--- config.mk ---
export PLATFORM = asap7
export DESIGN_NAME = cov_bin_monitor
export DESIGN_NICKNAME = d
export VERILOG_FILES = /design/src/rtl/cov_bin_monitor.sv
export SDC_FILE = /design/constraint.sdc
export NUM_CORES = 1
export LEC_CHECK = 0
export BUFFER_PORTS_ARGS = -buffer_cell BUFx2_ASAP7_75t_R
export CAP_MARGIN = 15
export CELL_PAD_IN_SITES_DETAIL_PLACEMENT = 0
export CELL_PAD_IN_SITES_GLOBAL_PLACEMENT = 2
export CORE_MARGIN = 2
export CORE_UTILIZATION = 38
export CORNER = WC
export CTS_CLUSTER_SIZE = 8
export DETAILED_ROUTE_END_ITERATION = 6
export GPL_TIMING_DRIVEN = 0
export PLACE_DENSITY = 0.83
export REMOVE_ABC_BUFFERS = 1
export SETUP_SLACK_MARGIN = 2.0
export SKIP_CTS_REPAIR_TIMING = 1
export SKIP_LAST_GASP = 1
export SYNTH_ARGS = -nofsm -noshare
export SYNTH_HDL_FRONTEND = slang
export SYNTH_SLANG_ARGS = --single-unit
--- constraint.sdc ---
# times in ps, capacitances in fF
create_clock -name clk -period 550 [get_ports clk]
set_clock_uncertainty 10 [all_clocks]
set_input_delay 110 -clock clk [delete_from_list [all_inputs] [get_ports clk]]
set_output_delay 110 -clock clk [all_outputs]
set_load 1 [all_outputs]
--- src/rtl/cov_bin_monitor.sv ---
// Observation-side coverage monitor for a 3-input DUT: tracks which {a,b,c} combinations
// were seen, counts hits per bin, and checks z against a truth table.
module cov_bin_monitor #(
    parameter logic [7:0]  TRUTH_TABLE = 8'hE8,
    parameter int unsigned CNT_W       = 8
) (
    input  logic             clk,
    input  logic             rst_n,
    input  logic             sample_vld,
    input  logic             a,
    input  logic             b,
    input  logic             c,
    input  logic             z,
    input  logic             clr,
    input  logic [2:0]       rd_bin,
    output logic [CNT_W-1:0] rd_cnt,
    output logic [7:0]       hit_map,
    output logic [3:0]       cov_cnt,
    output logic             cov_done,
    output logic             err,
    output logic [CNT_W-1:0] err_cnt,
    output logic             first_err_vld,
    output logic [2:0]       first_err_vec
);

    localparam logic [1:0] StEmpty   = 2'd0;
    localparam logic [1:0] StCollect = 2'd1;
    localparam logic [1:0] StDone    = 2'd2;

    localparam logic [CNT_W-1:0] CntOne = CNT_W'(1);
    localparam logic [CNT_W-1:0] CntMax = '1;

    logic [1:0]       state_q, state_d;
    logic [CNT_W-1:0] cnt_q [8];
    logic [CNT_W-1:0] cnt_d [8];
    logic [7:0]       hit_map_q, hit_map_d;
    logic [3:0]       cov_cnt_q, cov_cnt_d;
    logic             err_q, err_d;
    logic [CNT_W-1:0] err_cnt_q, err_cnt_d;
    logic             first_err_vld_q, first_err_vld_d;
    logic [2:0]       first_err_vec_q, first_err_vec_d;

    logic [2:0] idx;
    logic       accept;
    logic       mismatch;
    logic       new_bin;

    assign idx      = {a, b, c};
    assign accept   = sample_vld & ~clr;
    assign mismatch = accept & (z != TRUTH_TABLE[idx]);
    assign new_bin  = accept & ~hit_map_q[idx];

    always_comb begin
        state_d         = state_q;
        cnt_d           = cnt_q;
        hit_map_d       = hit_map_q;
        cov_cnt_d       = cov_cnt_q;
        err_d           = 1'b0;
        err_cnt_d       = err_cnt_q;
        first_err_vld_d = first_err_vld_q;
        first_err_vec_d = first_err_vec_q;

        if (clr) begin
            state_d         = StEmpty;
            for (int i = 0; i < 8; i++) cnt_d[i] = '0;
            hit_map_d       = '0;
            cov_cnt_d       = '0;
            err_cnt_d       = '0;
            first_err_vld_d = 1'b0;
            first_err_vec_d = '0;
        end else if (accept) begin
            hit_map_d[idx] = 1'b1;
            if (cnt_q[idx] != CntMax) cnt_d[idx] = cnt_q[idx] + CntOne;
            if (new_bin) cov_cnt_d = cov_cnt_q + 4'd1;

            if (mismatch) begin
                err_d = 1'b1;
                if (err_cnt_q != CntMax) err_cnt_d = err_cnt_q + CntOne;
                if (!first_err_vld_q) begin
                    first_err_vld_d = 1'b1;
                    first_err_vec_d = idx;
                end
            end

            case (state_q)
                StEmpty:   state_d = (new_bin && cov_cnt_q == 4'd7) ? StDone : StCollect;
                StCollect: if (new_bin && cov_cnt_q == 4'd7) state_d = StDone;
                StDone:    state_d = StDone;
                default:   state_d = StEmpty;
            endcase
        end else if (state_q == 2'd3) begin
            // Recover from the unused encoding
            state_d = StEmpty;
        end
    end

    always_ff @(posedge clk or negedge rst_n) begin
        if (!rst_n) begin
            state_q         <= StEmpty;
            for (int i = 0; i < 8; i++) cnt_q[i] <= '0;
            hit_map_q       <= '0;
            cov_cnt_q       <= '0;
            err_q           <= 1'b0;
            err_cnt_q       <= '0;
            first_err_vld_q <= 1'b0;
            first_err_vec_q <= '0;
        end else begin
            state_q         <= state_d;
            for (int i = 0; i < 8; i++) cnt_q[i] <= cnt_d[i];
            hit_map_q       <= hit_map_d;
            cov_cnt_q       <= cov_cnt_d;
            err_q           <= err_d;
            err_cnt_q       <= err_cnt_d;
            first_err_vld_q <= first_err_vld_d;
            first_err_vec_q <= first_err_vec_d;
        end
    end

    assign rd_cnt        = cnt_q[rd_bin];
    assign hit_map       = hit_map_q;
    assign cov_cnt       = cov_cnt_q;
    assign cov_done      = (state_q == StDone);
    assign err           = err_q;
    assign err_cnt       = err_cnt_q;
    assign first_err_vld = first_err_vld_q;
    assign first_err_vec = first_err_vec_q;

endmodule

Word level (Yosys, flattened, before mapping). Memories as Yosys holds them, arrays and structs flattened. Index checks and enable logic that the tools add are counted.

Reduce and logical (&&, ||, !) cells: 16. Eq/ne operators: 9. Mux-type cells: 42. Add/sub/neg operators: 3. Bitwise logic cells: 8. $lt $le $gt $ge: 5.

Operator list (number): $mux 64 (3); $mux 8 (11); $bwmux 64 (1); $bmux 8 s3 (2); $demux 8 s3 (1); $add 8x1->8 const B (2); $ne 8x8->1 const B (2); $mux 3 (4); $mux 4 (3); $mux 2 (5); $reduce_bool 2->1 (5); $mux 1 (9); $ge 4x4->1 const B (2); $not 3->4 (2); $or 8x8->8 (1); $reduce_and 2->1 (4); $pmux 2 s3 (1); $reduce_and 3->1 (2); $add 4x1->4 const B (1); $eq 2x2->1 const B (2); $eq 4x3->1 const B (1); $lt 3x4->1 const B (1); $lt 4x1->1 const B (1); $ne 4x4->1 const B (1); 11 further kinds (16).

Bits in registers: 91. Logic and storage cells: 99. Memories kept: 1. Memory bits (read-only): 8.

Memories: (no name shown) (words 8, width 1, read ports 1, clocked after memory_dff 0, wr ports 0, line 50) `assign mismatch = accept & (z != TRUTH_TABLE[idx]);`.

Depth between registers and ports, before layout. Gate-level depths: netlist (run 1).

Depth after elaboration: 9. Depth in mapped cells: 11. Gate-level depth less buffers: 8.

Worst setup path before layout (run 1). Ideal clock, no wire load.

Kind: input -> register. Start point: in b. End point: reg cnt_q[20] (netlist name). Stages: 10. Arrival: 506.8 ps. Path slack: -7.5 ps. Cells stage by stage: BUFx6f > BUFx6f > OR4x1 > OA21x2 > AND3x1 > AOI22x1 > AND3x1 > BUFx6f > XNOR2x2 > OAI22x1.

Cells in the longest elaborated chain, start to end: 9.

RTL lines: start: declaration (line 11) `input logic b,`; $not 3->4 (implied by the code) * (line 73) `if (cnt_q[idx] != CntMax) cnt_d[idx] = cnt_q[idx] + CntOne;`; $bmux 8 s3, or another cell as far along (line 73); $mux 8 (implied by the code) or $logic_and 1x1->1 (tied branches) (line 73); $mux 8 (implied by the code) (line 73); $add 8x1->8 or $demux 8 s3 (tied branches) (line 73); $bwmux 64 (line 73); $mux 64 (line 73); $mux 64 (line 71) `end else if (accept) begin`; $mux 64 (line 63) `if (clr) begin`; end: declaration (line 34) `logic [CNT_W-1:0] cnt_q [8];`.

Every way passes the cells marked *; elsewhere a longest branch is shown, timed or not. The select of a mux whose other input is x is not followed. A chain may end at the register's enable or synchronous reset.

Final worst setup path (run 1).
Start point: in c. End point: reg cnt_q[43] (netlist name).

Cells in the longest elaborated chain, start to end: 9.

RTL lines: start: declaration (line 12) `input logic c,`; $not 3->4 (implied by the code) * (line 73); $bmux 8 s3, or another cell as far along (line 73); $mux 8 (implied by the code) or $logic_and 1x1->1 (tied branches) (line 73); $mux 8 (implied by the code) (line 73); $add 8x1->8 or $demux 8 s3 (tied branches) (line 73); $bwmux 64 (line 73); $mux 64 (line 73); $mux 64 (line 71); $mux 64 (line 63).

Marked as above.

==> flow_metrics.env, run 1 <==
export IMPL_outcome="finished, final reports clean"
export IMPL_p_total_uw=249
export IMPL_grt_pass1_vias=5651
export IMPL_yosys_area_share_simple=0.177
export IMPL_core_area_um2=222
export IMPL_gp_congestion=0.571
export IMPL_via_count=6454
export IMPL_hp_class="in -> async"
export IMPL_port_buffers=44
export IMPL_dr_first_iter_drc_count=176
export IMPL_tritoncts_num_buffers=9
export IMPL_async_reset_ff_frac=1.00
export IMPL_root_buffer="BUFx4"
export IMPL_yosys_area_top_type="DFFASRHQNx1"
export IMPL_ys_types=40
export IMPL_drive_gt1_frac=0.297
export IMPL_pin_count=45
export IMPL_syn_area_per_cell_um2=0.140
export IMPL_yosys_most_used_dff="DFFASRHQNx1"
export IMPL_synth_comb_area_leader="compound AO/OA/AOI/OAI gates"
export IMPL_setup_viol=0
export IMPL_initial_core_util=0.386
export IMPL_first_pass_iters=4
export IMPL_fmax_ghz=1.82
export IMPL_timing_final_crit_period_ps=550
export IMPL_max_clock_path_buffers=2
export IMPL_cts_tree="done"
export IMPL_period_share=0.999
export IMPL_cp_max_fo=17
export IMPL_critical_path_startpoint_type="input pin"
export IMPL_die_area_um2=362
export IMPL_synth_common_cells="DFFASRHQNx1, INVx1, NAND2x1"
export IMPL_leakagePower_uw=0.957
export IMPL_powerDensity_nw_per_um2=2600
export IMPL_synthCells=612
export IMPL_synth_seq_cells=91
export IMPL_clk_pin_slew_ps=41
export IMPL_synth_most_common_cell="DFFASRHQNx1"
export IMPL_synth_xor_area_frac=0.0187
export IMPL_nets=733
export IMPL_slew_headroom=0.502
export IMPL_netlist_area_um2=85.8
export IMPL_end_kind="flip-flop"
export IMPL_die_w_um=19.0
export IMPL_worstPathArrival_ps=598
export IMPL_areaGrowthSynthToFinish_pct=11.8
export IMPL_finalMaxSlewViolations=0
export IMPL_timing_final_ws_setup_ps=0.299
export IMPL_via_per_inst=7.71
export IMPL_antenna_cells=0
export IMPL_grt_max_degree=48
export IMPL_cts_num_sinks=91
export IMPL_rows=55
export IMPL_cp_data_required_time_ps=598
export IMPL_timing_worst_setup_path_type="in -> reg"
export IMPL_grtUsageTotal=0.0697
export IMPL_clk_latency_ps=97
export IMPL_cts_htree_levels=3
export IMPL_worst_slew_pin_slew_ps=159
export IMPL_yosys_area_top_type_share=0.402
export IMPL_fp_dieH_um=19.0
export IMPL_final_fill_count=1125
export IMPL_wire_per_inst_um=2.56
export IMPL_dpl_hpwl_mm=1.53
export IMPL_synth_compound_area_frac=0.296
export IMPL_seq_area_um2=34.5
export IMPL_irDropWorstVdd_mv=0.992
export IMPL_grt_pass1_wl_mm=3.21
export IMPL_drcViolationCount=0
export IMPL_seq_area_frac_synth=0.402
export IMPL_max_cap_violations=0
export IMPL_synth_fa_ha_area_frac=0.00153
export IMPL_multi_input_area_um2=42.6
export IMPL_finalHoldViolCount=0
export IMPL_grt_ovfl_total=0
export IMPL_synth_area_leaders="DFFASRHQNx1, OAI22x1, NAND2x1, OA211x2, AO32x1"
export IMPL_drtAntennaViolNets=0
export IMPL_wl_mm=2.15
export IMPL_dp_slack_ps=-371
export IMPL_ys_warn_count=1
-- where the power goes --
| part | total, uW | switching [uW] | internal [uW] |
|---|---|---|---|
| Sequential | 94.3 | 2.96 | 91.2 |
| Combinational | 65.6 | 40.4 | 24.5 |
| Clock | 89.1 | 51.5 | 37.6 |
| Total | 249 | 94.8 | 153 |
-- sequential cells by signal (all words and copies together), names as in the netlist --
register / count
cnt_q: 64
cov_cnt: 4
err: 1
err_cnt: 8
first_err_vec: 3
first_err_vld: 1
hit_map: 8
state_q: 2
-- final timing paths --
kind	from	end	slack, ps	depth (start not counted)
setup / recovery	c	cnt_q[43]	0.3	10
hold / removal	rst_n	cnt_q[3]	27	2
setup reg to reg	cnt_q[42]	cnt_q[44]	13	7
hold reg to reg	cnt_q[8]	cnt_q[8]	72	1
max in group asynchronous	rst_n	cnt_q[14]	404	3
min in group clk	sample_vld	state_q[1]	66	2
-- layer usage --
| layer | wire length, um | track usage |
|---|---|---|
| M2 | 810 | 0.161 |
| M3 | 1080 | 0.145 |
| M4 | 198 | 0.0159 |
| M5 | 54 | 0.0163 |
| M6 | 0 | 0 |
| M7 | 0 | 0 |
-- cell families (layout without fill, tap and decap cells) --
logic type,after synthesis,count (layout)
AO/OA/AOI/OAI,206,206
other,1,91
adder cells (fa/ha/maj),1,1
AND/OR/NAND/NOR,165,165
buffers and inverters,138,163
XOR/XNOR,10,10
flip-flops,91,91
-- worst max-delay path, stage by stage --
cell and delay, ps:
BUFx2 49, BUFx16f 50, INVx5 31, NAND2x1 17, OA211x2 57, OR4x2 92
BUFx3 47, AND3x1 30, XNOR2x2 71, OAI22x1 31
-- through the flow --
| stage | TNS (ps) | hold slack [ps] | util | cell area, um^2 | std cells |
|---|---|---|---|---|---|
| floorplan | -1918 | 70.7 | - | 84.4 | 645 |
| global placement | -25107 | 73.8 | 0.409 | 90.8 | 799 |
| detailed placement | -23865 | 73.7 | 0.413 | 91.7 | 802 |
| CTS | -15611 | 2.24 | 0.420 | 93.4 | 818 |
| global route | -3.83 | 20.8 | 0.432 | 95.9 | 837 |
| finish | 0 | 26.7 | 0.432 | 95.9 | 837 |
-- cell type report --
cell class,instances,area share
Multi-Input combinational cell,382,0.444
Sequential cell,91,0.360
Tap cell,110,0.0334
Tie cell,91,0.0415
Inverter,81,0.0401
Clock buffer,13,0.0147
Timing Repair Buffer,66,0.0634
Clock inverter,3,0.00274
-- cells in the final DEF, fill, tap and decap left out, types with 4 or more instances in the layout --
cell type,count
DFFASRHQNx1,91
TIEHIx1,91
INVx1,74
NAND2x1,60
BUFx2,54
OAI22x1,50
OA211x2,42
AO21x1,35
AO32x1,29
OR3x1,24
OA21x2,21
AND2x2,19
NOR2x1,17
AND3x1,13
OR2x2,12
BUFx4,12
XNOR2x2,10
OAI21x1,8
OA31x2,8
OR4x1,5
BUFx3,4
(Power assumes the default switching activity.)
==> run 2, diff against run 1 <==
--- a/config.mk
+++ b/config.mk
@@ -17,7 +17,6 @@
 export GPL_TIMING_DRIVEN = 0
 export PLACE_DENSITY = 0.83
 export REMOVE_ABC_BUFFERS = 1
-export SETUP_SLACK_MARGIN = 2.0
 export SKIP_CTS_REPAIR_TIMING = 1
 export SKIP_LAST_GASP = 1
 export SYNTH_ARGS = -nofsm -noshare
==> flow_metrics.env, run 2 (same netlist as run 1, synthesis figures left out) <==
export IMPL_largest_register="cnt_q"
export IMPL_dpl_hpwl_mm=1.53
export IMPL_pin_count=45
export IMPL_cts_num_sinks=91
export IMPL_cts_htree_levels=3
export IMPL_grtUsageTotal=0.0697
export IMPL_critical_path_startpoint_type="input pin"
export IMPL_critPathTopFamily="buffers and inverters"
export IMPL_wl_mm=2.14
export IMPL_max_cap_violations=0
export IMPL_fp_dieH_um=19.0
export IMPL_rows=55
export IMPL_timing_final_crit_period_ps=549
export IMPL_largest_reg_flops=64
export IMPL_nets=733
export IMPL_setup_viol=0
export IMPL_timing_worst_setup_path_type="in -> reg"
export IMPL_core_area_um2=222
export IMPL_die_w_um=19.0
export IMPL_worstPathArrival_ps=597
export IMPL_clock_power_share=0.358
export IMPL_end_kind="flip-flop"
export IMPL_cp_max_fo=17
export IMPL_leakagePower_uw=0.957
export IMPL_areaGrowthSynthToFinish_pct=11.8
export IMPL_fmax_ghz=1.82
export IMPL_setup_tns_ps=0
export IMPL_timing_final_ws_setup_ps=1.11
export IMPL_final_core_util=0.432
export IMPL_dr_first_iter_drc_count=158
export IMPL_slew_headroom=0.503
export IMPL_drtAntennaViolNets=0
export IMPL_max_clock_path_buffers=2
export IMPL_r2r_start="cnt_q[42]"
export IMPL_wl_m3_mm=1.08
export IMPL_outcome="finished, final reports clean"
export IMPL_switching_power_uw=94.9
export IMPL_dp_slack_ps=-371
export IMPL_place_inst=802
export IMPL_grt_ovfl_total=0
export IMPL_drcViolationCount=0
export IMPL_finalHoldViolCount=0
export IMPL_powerDensity_nw_per_um2=2600
export IMPL_worst_slew_pin_slew_ps=159
export IMPL_via_per_inst=7.66
export IMPL_power_frac_comb=0.263
export IMPL_instances_no_fill=837
export IMPL_wire_per_inst_um=2.56
export IMPL_grt_pass1_vias=5651
export IMPL_via_count=6415
export IMPL_clk_pin_slew_ps=41
export IMPL_root_buffer="BUFx4"
export IMPL_antenna_cells=0
export IMPL_hp_class="in -> async"
export IMPL_final_cell_mix="DFFASRHQNx1, TIEHIx1, INVx1, NAND2x1, BUFx2"
export IMPL_tritoncts_num_buffers=9
export IMPL_clk_latency_ps=97
export IMPL_slowest_stage="OR4x2"
export IMPL_port_buffers=44
export IMPL_cp_data_required_time_ps=598
export IMPL_switching_share=0.381
export IMPL_grt_pass1_wl_mm=3.21
export IMPL_initial_core_util=0.386
export IMPL_r2r_slack_ps=14
export IMPL_worst_path_largest_cell_delay_ps=91
export IMPL_drive_gt1_frac=0.297
export IMPL_path_cells="BUFx2 -> BUFx16f -> INVx5 -> NAND2x1 -> OA211x2 -> OR4x2 -> BUFx3 -> AND3x1 -> XNOR2x2 -> OAI22x1"
export IMPL_p_int_uw=153
export IMPL_gp_congestion=0.571
export IMPL_reg2reg_depth=7
export IMPL_path_buf_inv=4
export IMPL_wl_m2_um=800
export IMPL_irDropWorstVdd_mv=0.988
export IMPL_route_m4_wl_um=209
export IMPL_grt_max_degree=48
export IMPL_r2r_end="cnt_q[44]"
export IMPL_p_seq_frac=0.379
export IMPL_die_area_um2=362
export IMPL_period_share=0.998
export IMPL_first_pass_iters=4
export IMPL_cts_tree="done"
export IMPL_finalMaxSlewViolations=0
run 2: cell counts in the layout (fill, tap and decap cells not counted):
No cell type changed its count.
run 2: worst max-delay path by stage:
stage	start	end	slack, ps	depth (start not counted)
3_3_place_gp	c	cnt_q[28]	-357	8
2_1_floorplan	a	cnt_q[20]	-49	7
6_report	c	cnt_q[43]	1	10
4_1_cts	c	cnt_q[44]	-267	8
3_5_place_dp	c	cnt_q[4]	-371	8
5_1_grt	rd_bin[0]	rd_cnt[4]	-4	7
run 2: layout make-up:
type	count	area, um^2
inverters	81	3.85
multi-input cells	382	42.6
flip-flops and latches	91	34.5
clock inverters	3	0.262
well taps	110	3.21
tie cells	91	3.98
fillers	1125	126
clock buffers	13	1.41
repair buffers	66	6.08
run 2: layer usage:
layer / GRT usage / vias to the layer above / share of wire
M1: - / 2271 / -
M2: 0.161 / 3635 / 0.37
M3: 0.145 / 457 / 0.50
M4: 0.0159 / 52 / 0.097
M5: 0.0163 / 0 / 0.025
M6: 0 / 0 / 0
M7: 0 / - / 0
run 2: per-stage QoR:
step | power, uW | cell area (um^2) | hold WS (ps)
3_3_place_gp | 158 | 90.8 | 73.8
5_1_grt | 258 | 95.9 | 20.8
2_1_floorplan | 137 | 84.4 | 70.7
3_5_place_dp | 160 | 91.7 | 73.7
6_report | 249 | 95.9 | 26.8
4_1_cts | 247 | 93.4 | 2.24
run 2: power by group through the flow:
stage,clock network (uW),logic [uW],registers [uW]
3_5_place_dp,0,62.4,97.3
4_1_cts,90.6,62.5,94.4
3_3_place_gp,0,60.5,97.2
6_report,89.2,65.6,94.3
5_1_grt,94.5,68.8,94.6
2_1_floorplan,0,39.9,96.8
